<file path="config.mk">
export PLATFORM = asap7
export DESIGN_NAME = shift_sequencer
export DESIGN_NICKNAME = d
export VERILOG_FILES = /design/src/rtl/shift_seq_pkg.sv /design/src/rtl/shift_sequencer.sv
export SDC_FILE = /design/constraint.sdc
export NUM_CORES = 1
export LEC_CHECK = 0
export BUFFER_PORTS_ARGS = -buffer_cell BUFx4_ASAP7_75t_R
export CAP_MARGIN = 20
export CORE_ASPECT_RATIO = 1.1
export CORE_MARGIN = 1.2
export CORE_UTILIZATION = 45
export CORNER = TC
export CTS_CLUSTER_SIZE = 16
export DETAILED_ROUTE_END_ITERATION = 8
export PLACE_DENSITY = 0.84
export SLEW_MARGIN = 20
export SYNTH_ARGS = -nofsm -noshare
export SYNTH_HDL_FRONTEND = slang
export SYNTH_SLANG_ARGS = --single-unit
</file>
<file path="constraint.sdc">
# times in ps, capacitances in fF
create_clock -name i_clk -period 230 [get_ports i_clk]
set_input_delay 46 -clock i_clk [delete_from_list [all_inputs] [get_ports i_clk]]
set_output_delay 46 -clock i_clk [all_outputs]
set_load 2 [all_outputs]
</file>
<file path="src/rtl/shift_seq_pkg.sv">
// rtl/shift_seq_pkg.sv - state encoding and shift-register select codes for shift_sequencer
package shift_seq_pkg;

  typedef enum logic [2:0] {
    ST_IDLE  = 3'd0,
    ST_LOAD  = 3'd1,
    ST_SHIFT = 3'd2,
    ST_DONE  = 3'd3,
    ST_CLEAR = 3'd4
  } state_t;

  localparam logic [2:0] HOLD = 3'd0;
  localparam logic [2:0] LOAD = 3'd1;
  localparam logic [2:0] SHR  = 3'd2;
  localparam logic [2:0] SHL  = 3'd3;
  localparam logic [2:0] ROR  = 3'd4;
  localparam logic [2:0] ROL  = 3'd5;
  localparam logic [2:0] ASR  = 3'd6;
  localparam logic [2:0] ASL  = 3'd7;

  // Only codes that actually move bits are legal command ops.
  function automatic logic op_is_shift(input logic [2:0] op);
    return (op >= SHR);
  endfunction

endpackage

</file>
<file path="src/rtl/shift_sequencer.sv">
// rtl/shift_sequencer.sv - sequences load/shift/read-back of an external shift register
module shift_sequencer
  import shift_seq_pkg::*;
#(
  parameter int DATA_WIDTH = 16,
  parameter int AMT_WIDTH  = 5
) (
  input  logic                  i_clk,
  input  logic                  i_rstn,
  input  logic                  i_cmd_valid,
  output logic                  o_cmd_ready,
  input  logic [2:0]            i_cmd_op,
  input  logic [AMT_WIDTH-1:0]  i_cmd_amt,
  input  logic [DATA_WIDTH-1:0] i_cmd_data,
  input  logic                  i_cmd_fill,
  input  logic                  i_abort,
  output logic [2:0]            o_sr_s,
  output logic [DATA_WIDTH-1:0] o_sr_d,
  output logic                  o_sr_rin,
  output logic                  o_sr_lin,
  output logic                  o_sr_rst,
  input  logic [DATA_WIDTH-1:0] i_sr_q,
  output logic                  o_res_valid,
  input  logic                  i_res_ready,
  output logic [DATA_WIDTH-1:0] o_res_data,
  output logic                  o_res_err
);

  localparam logic [AMT_WIDTH-1:0] AMT_MAX = AMT_WIDTH'(DATA_WIDTH);
  localparam logic [AMT_WIDTH-1:0] AMT_ONE = AMT_WIDTH'(1);

  state_t                r_state;
  state_t                w_next;
  logic [2:0]            r_op;
  logic [AMT_WIDTH-1:0]  r_cnt;
  logic [DATA_WIDTH-1:0] r_data;
  logic                  r_fill;
  logic                  r_err;

  logic                  w_accept;
  logic                  w_illegal;
  logic [AMT_WIDTH-1:0]  w_eff_amt;

  assign w_accept  = (r_state == ST_IDLE) && i_cmd_valid;
  assign w_illegal = !op_is_shift(i_cmd_op);
  // Clamp rather than wrap: shifting past the full width must saturate.
  assign w_eff_amt = (i_cmd_amt > AMT_MAX) ? AMT_MAX : i_cmd_amt;

  always_ff @(posedge i_clk or negedge i_rstn) begin
    if (!i_rstn) begin
      r_state <= ST_IDLE;
    end else begin
      r_state <= w_next;
    end
  end

  always_ff @(posedge i_clk or negedge i_rstn) begin
    if (!i_rstn) begin
      r_op   <= HOLD;
      r_cnt  <= '0;
      r_data <= '0;
      r_fill <= 1'b0;
      r_err  <= 1'b0;
    end else begin
      if (w_accept) begin
        r_op   <= i_cmd_op;
        r_cnt  <= w_eff_amt;
        r_data <= i_cmd_data;
        r_fill <= i_cmd_fill;
        r_err  <= w_illegal;
      end else if ((r_state == ST_SHIFT) && (r_cnt != '0)) begin
        r_cnt <= r_cnt - AMT_ONE;
      end else if (r_state == ST_CLEAR) begin
        r_cnt <= '0;
      end
    end
  end

  always_comb begin
    w_next      = r_state;
    o_cmd_ready = 1'b0;
    o_sr_s      = HOLD;
    o_sr_d      = '0;
    o_sr_rin    = 1'b0;
    o_sr_lin    = 1'b0;
    o_sr_rst    = 1'b0;
    o_res_valid = 1'b0;
    o_res_data  = '0;
    o_res_err   = 1'b0;

    case (r_state)
      ST_IDLE: begin
        o_cmd_ready = 1'b1;
        if (i_cmd_valid) begin
          w_next = w_illegal ? ST_DONE : ST_LOAD;
        end
      end
      ST_LOAD: begin
        o_sr_s = LOAD;
        o_sr_d = r_data;
        if (i_abort) begin
          w_next = ST_CLEAR;
        end else if (r_cnt != '0) begin
          w_next = ST_SHIFT;
        end else begin
          w_next = ST_DONE;
        end
      end
      ST_SHIFT: begin
        o_sr_s   = r_op;
        o_sr_rin = r_fill;
        o_sr_lin = r_fill;
        if (i_abort) begin
          w_next = ST_CLEAR;
        end else if (r_cnt == AMT_ONE) begin
          w_next = ST_DONE;
        end
      end
      ST_DONE: begin
        // Abort wins over a same-cycle result handshake, so valid is withdrawn.
        o_res_valid = !i_abort;
        o_res_data  = r_err ? r_data : i_sr_q;
        o_res_err   = r_err;
        if (i_abort) begin
          w_next = ST_CLEAR;
        end else if (i_res_ready) begin
          w_next = ST_IDLE;
        end
      end
      ST_CLEAR: begin
        o_sr_rst = 1'b1;
        w_next   = ST_IDLE;
      end
      default: begin
        w_next = ST_IDLE;
      end
    endcase
  end

endmodule

</file>
==> results of run 1 <==
-- critical path: cells and delay by family, from the launching register on --
kind                   cells  cell delay [ps]
buffers and inverters      3               71
AND/OR/NAND/NOR            1               49
flip-flops                 1               68
AO/OA/AOI/OAI              1               11
-- per-layer routing --
| metal | global-route usage (%) | vias to the layer above |
|---|---|---|
| M7 | 0 | - |
| M3 | 22.56 | 248 |
| M5 | 5.544 | 0 |
| M4 | 3.535 | 61 |
| M6 | 0 | 0 |
| M1 | - | 962 |
| M2 | 20.20 | 1522 |
-- cell usage after synthesis (all sizes together) --
cell type and n:
BUF 15, OA21 2, OR5 1, INV 11
AO221 2, OR3 4, NAND2 18, OR2 2
NOR2 44, OAI21 4, AND3 6, OA211 18
DFFASRHQN 29, TIEHI 1, AOI211 1, AND2 4
OA22 1, AND4 2, AOI21 3, AND5 1
AO21 26, AO32 2
-- how the worst max path moves through the flow --
stage,end,slack [ps],startpoint
floorplan,o_sr_rin,-8,r_state[0]
global placement,o_res_data[15],-7,r_state[0]
detailed placement,o_res_data[0],-12,r_state[0]
CTS,o_sr_s[0],-62,r_state[1]
global route,o_sr_s[0],-76,r_state[1]
finish,o_sr_s[0],-69,r_state[1]
-- what timing repair did --
| item | 4_1_cts | 5_1_grt |
|---|---|---|
| setup buffers | 12 | 5 |
| hold endpoints to repair | 0 | 3 |
| gates cloned | 9 | 0 |
| setup endpoints to repair | 67 | 69 |
| gates resized for setup | 136 | 30 |
| pin swaps | 14 | 14 |
| hold buffers | 0 | 1 |
-- final cells by class --
type	instances	area, µm²	share of cell area (%)
Timing Repair Buffer	133	16.90	34.00
Clock buffer	8	0.8456	1.701
Tap cell	58	1.691	3.403
Inverter	11	0.5832	1.173
Multi-Input combinational cell	145	17.42	35.05
Tie cell	29	1.268	2.552
Sequential cell	29	10.99	22.12
-- cells in the final DEF (no fill, tap or decap), types with 8 or more instances in the layout --
master,synthesis,routed
NOR2x2,0,39
DFFASRHQNx1,29,29
NAND2x1,18,17
BUFx2,6,8
TIEHIx1,1,29
AO21x1,25,25
BUFx6f,3,57
OA211x2,18,18
BUFx3,5,19
BUFx4,0,45
-- cell families after synthesis --
group           count (synthesis)  share of synthesized area (%)
other cells                     1                         0.1645
simple gates                   82                          27.69
flops                          29                          41.34
buf+inv                        26                          7.182
compound gates                 59                          23.63
-- through the flow --
stage                     setup TNS, ps  worst slack [ps]  total power [µW]  hold WS, ps  util [%]
final                             -3486            -69.32              1504        15.05     87.73
after global routing              -3845            -75.85              1535        12.91     87.73
after CTS                         -2892            -61.96              1386        2.819     84.12
after detailed placement         -256.2            -11.74              1021        62.14     70.97
after global placement           -168.1            -7.321              1012        61.55     70.97
after floorplan                  -76.52            -7.919             822.7        24.84         -
-- power breakdown --
group / total (µW) / internal [µW] / switching, µW
clock network: 117 / 62.4 / 54.1
registers: 360 / 247 / 114
logic: 1030 / 573 / 453
-- registers in the layout, indices dropped and copies added (netlist names) --
name and cells:
r_cnt 5, r_err 1, r_state 3, r_op 3, r_fill 1, r_data 16
==> impl_metrics.tcl, run 1 <==
set metrics [dict create \
    grt_pass1_wl_mm 1.384 \
    cts_root_buf "BUFx2" \
    synthesis.area_um2 26.59 \
    slowest_delay_ps 68 \
    design_area_um2 49.70 \
    hold_class "in2async" \
    core_area_um2 56.66 \
    port_buffers 86 \
    crit_type "reg2out" \
    peakVddDrop_mv 7.413 \
    fin_nets 400 \
    vias_per_cell 6.763 \
    core.rowCount 29 \
    syn_to_final_growth_pct 86.90 \
    total_leakage_power_uw 0.05306 \
    end_kind "output port" \
    powerDensity_nw_per_um2 30250 \
    fin_ws_ps -69.32 \
    reg2reg_from "r_state[2]" \
    ios 87 \
    tightest_slew_ps 77.47 \
    synth_cells 197 \
    vias 2793 \
    cts_tree "done" \
    gp_congestion 0.5422 \
    fillers 190 \
    synth.avg_cell_area_um2 0.1350 \
    maxCapViolCount 0 \
    wl_m3_um 524 \
    diodes 0 \
    die_w_um 9.729 \
    worstSetupStartpointType "register" \
    setup_viol 69 \
    drive_gt1_share_pct 63.94 \
    cts_max_level 2 \
    yosysSeqAreaShare_pct 41.34 \
    die_h_um 10.46 \
    grt_pass1_vias 2678 \
    finClkSkew_ps 6.062 \
    violations "negative setup slack" \
    m2Wirelength_um 315 \
    wl_mm 1.007 \
    required_ps 184 \
    rsz0062_at_grt "yes" \
    ant_nets 0 \
    synthDistinctLibCells 28 \
    status "finished with violations" \
    synth_top_cell_area_share_pct 41.34 \
    drt_iter0_markers 65 \
    placed_cells 380 \
    critPathSlowestCell "DFFASRHQNx1" \
    slew_headroom_pct 75.79 \
    synth_area_leaders "DFFASRHQNx1 (41%), NOR2x1 (14%), AO21x1 (8.2%), OA211x2 (7.9%), NAND2x1 (5.9%)" \
    timing.rr.end "r_data[13]" \
    path_max_fanout 5 \
    clock_path_buffers 2 \
    initial_core_util_pct 46.94 \
    wl_per_cell_um 2.438 \
    m4_length_um 103 \
    top_layer "M5" \
    hold_viol_final 0 \
    final_cells 413 \
    cts_made_buffers 5 \
    fin_crit_ps 299.3 \
    r2r_setup_slack_ps -42 \
    period_share_pct 130.1 \
    die-area_um2 101.8 \
    clkSinkCount 29 \
    grt_use_total_pct 10.66 \
    fmax_ghz 3.341 \
    grt_max_degree 30 \
    synth_seq_cells 29 \
    placed_cell_area_um2 40.21 \
    drt_pass1_iterations 3 \
    path_clk_slew_ps 29 \
    insertion_delay_ps 53 \
    arrival_ps 253 \
    path_cells "INVx2 -> OR3x2 -> BUFx6f -> OAI21x1 -> BUFx4f" \
    drc 0 \
    dp_hpwl_um 539.9 \
    reg2regPathDepth 8 \
    grt_overflow 0 \
    final-max-slew-violation-count 0 \
    yosysTopAreaCell "DFFASRHQNx1" \
    ys.warnings.count 1 \
]
Note: power is estimated with default switching activity, not from simulation.
==> run 2, diff against run 1 <==
==> constraint.sdc (replaced) <==
# times in ps, capacitances in fF
create_clock -name i_clk -period 230 [get_ports i_clk]
set_input_delay 23 -clock i_clk [delete_from_list [all_inputs] [get_ports i_clk]]
set_output_delay 23 -clock i_clk [all_outputs]
set_load 2 [all_outputs]
==> impl_metrics.tcl, run 2 (synthesized netlist as in run 1, its figures left out) <==
set metrics [dict create \
    placed_cells 371 \
    port_buffers 86 \
    die-area_um2 101.8 \
    die_w_um 9.729 \
    grt_pass1_vias 2725 \
    grt_pass1_wl_mm 1.421 \
    fmax_ghz 3.443 \
    crit_path_start "r_state[2]" \
    reg2reg_from "r_state[0]" \
    grt_overflow 0 \
    total_leakage_power_uw 0.05281 \
    ios 87 \
    fillers 174 \
    end_kind "output port" \
    slew_headroom_pct 59.17 \
    maxCapViolCount 0 \
    fin_crit_ps 290.4 \
    largest_reg_flops 16 \
    cts_root_buf "BUFx2" \
    core.rowCount 29 \
    path_max_fanout 5 \
    clkSinkCount 29 \
    status "finished with violations" \
    critPathSlowestCell "DFFASRHQNx1" \
    violations "negative setup slack" \
    power_frac_comb_pct 67.3 \
    worst_hold_slack_ps 4.215 \
    largest-register "r_data" \
    insertion_delay_ps 52 \
    regArea_um2 10.99 \
    worstSetupStartpointType "register" \
    rsz0062_at_grt "yes" \
    clock_path_buffers 2 \
    sw_frac_of_total_pct 40.46 \
    syn_to_final_growth_pct 88.65 \
    pwr-share-seq_pct 24.3 \
    multi_input_area_um2 16.21 \
    vias 2889 \
    fin_ws_ps -60.43 \
    internal_power_uw 885.2 \
    slowest_delay_ps 65 \
    gp_congestion 0.5220 \
    final_util_pct 88.55 \
    cts_made_buffers 5 \
    hold_viol_final 0 \
    die_h_um 10.46 \
    grt_use_total_pct 11.06 \
    final_cell_mix "BUFx6f (54), BUFx4 (45), NOR2x2 (32)" \
    final_cells 432 \
    pwr-share-clk_pct 8.4 \
    path_clk_slew_ps 29 \
    arrival_ps 267 \
    drive_gt1_share_pct 63.10 \
    crit_type "reg2out" \
    drt_iter0_markers 57 \
    place_ws_ps -3.856 \
    top_regs "r_data x16, r_cnt x5" \
    core_area_um2 56.66 \
    tightest_slew_ps 130.7 \
    hold_class "in2reg" \
    final-max-slew-violation-count 0 \
    vias_per_cell 6.688 \
    dp_hpwl_um 533.8 \
    mostFrequentLayoutCell "BUFx6f" \
    diodes 0 \
    ant_nets 0 \
    powerDensity_nw_per_um2 29640 \
    finClkSkew_ps 3.718 \
    setup_viol 69 \
    wl_mm 1.018 \
    path_cells "BUFx3 -> INVx2 -> OR3x1 -> BUFx3 -> BUFx6f -> NOR2x1 -> BUFx4f" \
    cp_common_cell "BUFx3" \
    p_sw_uw 601.6 \
    cts_tree "done" \
    grt_max_degree 30 \
    drt_pass1_iterations 3 \
    required_ps 207 \
    drc 0 \
    peakVddDrop_mv 7.516 \
    wl_per_cell_um 2.356 \
    cts_max_level 2 \
    hp-start "i_cmd_amt[0]" \
    fin_nets 419 \
    initial_core_util_pct 46.94 \
    period_share_pct 126.3 \
]
[run 2: power by group through the flow]
stage	clock network [µW]	logic [µW]	registers [µW]
2_1_floorplan	0	446	329
3_3_place_gp	0	629	331
3_5_place_dp	0	636	333
4_1_cts	122	901	346
5_1_grt	129	1020	366
6_report	124	1000	361
[run 2: worst max-delay path: cells and delay by family, from the launching register on]
family	cells	cell delay [ps]
buf+inv	5	99
flops	1	65
simple gates	2	49
[run 2: repair_timing]
item / CTS / global route
setup endpoints to repair: 64 / 68
hold endpoints to repair: 49 / 1
pin swaps: 12 / 11
setup buffers: 17 / 8
hold buffers: 22 / 1
gates resized for setup: 147 / 27
gates cloned: 8 / 0
[run 2: through the flow]
step	area (µm²)	TNS [ps]	total power [µW]
global placement	38.75	-16.37	960.4
CTS	48.43	-2244	1369
global route	50.17	-3527	1520
detailed placement	38.75	-43.17	968.7
finish	50.17	-3103	1487
floorplan	27.86	-7.485	775.0
[run 2: cell type report]
| type | instances | share of cell area (%) |
|---|---|---|
| clock buffer | 8 | 1.831 |
| multi-input combinational | 142 | 32.32 |
| tap | 58 | 3.371 |
| sequential | 29 | 21.91 |
| tie | 29 | 2.528 |
| timing repair buffer | 155 | 36.91 |
| inverter | 11 | 1.133 |
[run 2: metal layers]
metal / vias up / track usage, % / routed length (µm)
M7: - / 0 / 0
M6: 0 / 0 / 0
M5: 0 / 4.846 / 63
M4: 70 / 3.497 / 106
M3: 286 / 25.20 / 558
M2: 1539 / 19.82 / 290
M1: 994 / - / -
[run 2: path summary, 6_finish.rpt]
| path | slack, ps | end | cells after the start |
|---|---|---|---|
| max | -60 | o_sr_d[5] | 7 |
| min | 4 | r_cnt[0] | 2 |
| max reg2reg | -49 | r_cnt[1] | 10 |
| min reg2reg | 82 | r_op[0] | 2 |
| max in group asynchronous | 173 | r_op[0] | 3 |
| min in group asynchronous | 25 | r_cnt[3] | 3 |
==> run 3, diff against run 2 <==
--- a/config.mk
+++ b/config.mk
@@ -13,7 +13,7 @@
 export CORNER = TC
 export CTS_CLUSTER_SIZE = 16
 export DETAILED_ROUTE_END_ITERATION = 8
-export PLACE_DENSITY = 0.84
+export PLACE_DENSITY = 0.78
 export SLEW_MARGIN = 20
 export SYNTH_ARGS = -nofsm -noshare
 export SYNTH_HDL_FRONTEND = slang
==> impl_metrics.tcl, run 3 (synthesized netlist as in run 1, its figures left out) <==
set metrics [dict create \
    tns_ps -2627 \
    tightest_slew_ps 135.0 \
    core_area_um2 56.66 \
    peakVddDrop_mv 7.265 \
    required_ps 207 \
    power.total_uw 1296 \
    cts_max_level 2 \
    slew_headroom_pct 57.81 \
    syn_to_final_growth_pct 76.86 \
    diodes 0 \
    slowest_delay_ps 67 \
    initial_core_util_pct 46.94 \
    pwr-share-clk_pct 7.8 \
    drive_gt1_share_pct 59.34 \
    port_buffers 86 \
    gp_congestion 0.5387 \
    violations "negative setup slack" \
    cts_tree "done" \
    grt_pass1_vias 2529 \
    dp_hpwl_um 523.1 \
    mostFrequentLayoutCell "BUFx4" \
    wl_um 808 \
    cts_root_buf "BUFx2" \
    worst_hold_slack_ps 3.653 \
    final_cells 422 \
    rsz0062_at_grt "yes" \
    grt_pass1_wl_mm 1.206 \
    total_leakage_power_uw 0.04694 \
    path_clk_slew_ps 32 \
    hold_class "in2reg" \
    status "finished with violations" \
    crit_type "reg2out" \
    grt_max_degree 34 \
    final-max-slew-violation-count 0 \
    path_max_fanout 8 \
    drc 0 \
    cts_made_buffers 5 \
    fin_nets 409 \
    r2r_setup_slack_ps -38 \
    core.rowCount 29 \
    cp_common_cell "BUFx6f" \
    powerDensity_nw_per_um2 27550 \
    vias_per_cell 6.104 \
    worstSetupStartpointType "register" \
    die_w_um 9.729 \
    power_frac_comb_pct 65.6 \
    insertion_delay_ps 51 \
    setup_viol 69 \
    ios 87 \
    end_kind "output port" \
    grt_overflow 0 \
    hold_viol_final 0 \
    clock_path_buffers 2 \
    maxCapViolCount 0 \
    arrival_ps 256 \
    grt_use_total_pct 9.187 \
    period_share_pct 121.5 \
    fin_crit_ps 279.4 \
    ant_nets 0 \
    die_h_um 10.46 \
    wl_per_cell_um 1.915 \
    top_regs "r_data x16, r_cnt x5" \
    clkSinkCount 29 \
    pwr-share-seq_pct 26.7 \
    internal_power_uw 763.7 \
    sw_frac_of_total_pct 41.05 \
    place_ws_ps -1.358 \
    placed_cells 370 \
    drt_iter0_markers 57 \
    largest-register "r_data" \
    die-area_um2 101.8 \
    fin_ws_ps -49.36 \
    fmax_ghz 3.580 \
    finClkSkew_ps 4.653 \
    largest_reg_flops 16 \
    vias 2576 \
    final_cell_mix "BUFx4 (47), BUFx6f (34), DFFASRHQNx1 (29), TIEHIx1 (29), BUFx2 (28)" \
    path_cells "BUFx3 -> AND3x4 -> BUFx6f -> OA211x2 -> BUFx6f" \
    critPathSlowestCell "DFFASRHQNx1" \
    p_sw_uw 531.9 \
    fillers 218 \
    drt_pass1_iterations 2 \
]
run 3: cell count changes in the layout (fill, tap and decap cells not counted), sizes merged:
cell / previous run / this run
AND2: 5 / 4
BUF: 163 / 152
INV: 11 / 13
run 3: power by group through the flow:
| stage | Clock (µW) | Sequential, µW | Combinational, µW |
|---|---|---|---|
| 4_1_cts | 99.8 | 327 | 744 |
| 2_1_floorplan | 0 | 329 | 446 |
| 6_report | 101 | 346 | 850 |
| 3_5_place_dp | 0 | 331 | 631 |
| 5_1_grt | 105 | 352 | 880 |
| 3_3_place_gp | 0 | 331 | 623 |
run 3: through the flow:
stage          util (%)  instance area (µm²)
6_report          83.02                47.04
5_1_grt           83.02                47.04
4_1_cts           78.38                44.41
3_5_place_dp      68.25                38.67
3_3_place_gp      68.25                38.67
2_1_floorplan         -                27.86
run 3: worst paths after layout:
kind,from,endpoint,depth (start not counted)
max in group asynchronous,i_rstn,r_fill,3
worst min-delay path,i_cmd_valid,r_cnt[4],2
worst max register to register,r_state[2],r_data[0],8
worst max-delay path,r_state[2],o_res_data[8],5
min in group asynchronous,i_rstn,r_cnt[3],3
worst min register to register,r_data[8],r_data[8],2
run 3: what timing repair did:
item / 4_1_cts / 5_1_grt
gates cloned: 3 / 3
endpoints found under the hold margin: 50 / 0
endpoints found under the setup margin: 63 / 69
hold buffers: 23 / 0
pin swaps: 5 / 9
setup buffers: 9 / 8
resized for setup: 87 / 34
run 3: critical path: cells and delay by family (launching register included):
family | cells | cell delay [ps]
flops | 1 | 67
simple gates | 1 | 29
compound gates | 1 | 38
buf+inv | 3 | 69
run 3: layer usage:
metal	vias up	global-route usage (%)	routed length, µm
M1	973	-	-
M2	1332	16.57	241
M3	199	19.93	435
M4	72	3.302	76
M5	0	4.846	56
M6	0	0	0
M7	-	0	0
run 3: layout make-up:
cell class,instances,area [µm²],area share (%)
repair buffers,146,16.33,34.72
well taps,58,1.691,3.596
tie cells,29,1.268,2.697
multi-input cells,141,15.48,32.92
clock buffers,6,0.5686,1.209
clock inverters,2,0.1458,0.3100
flip-flops and latches,29,10.99,23.37
inverters,11,0.5540,1.178
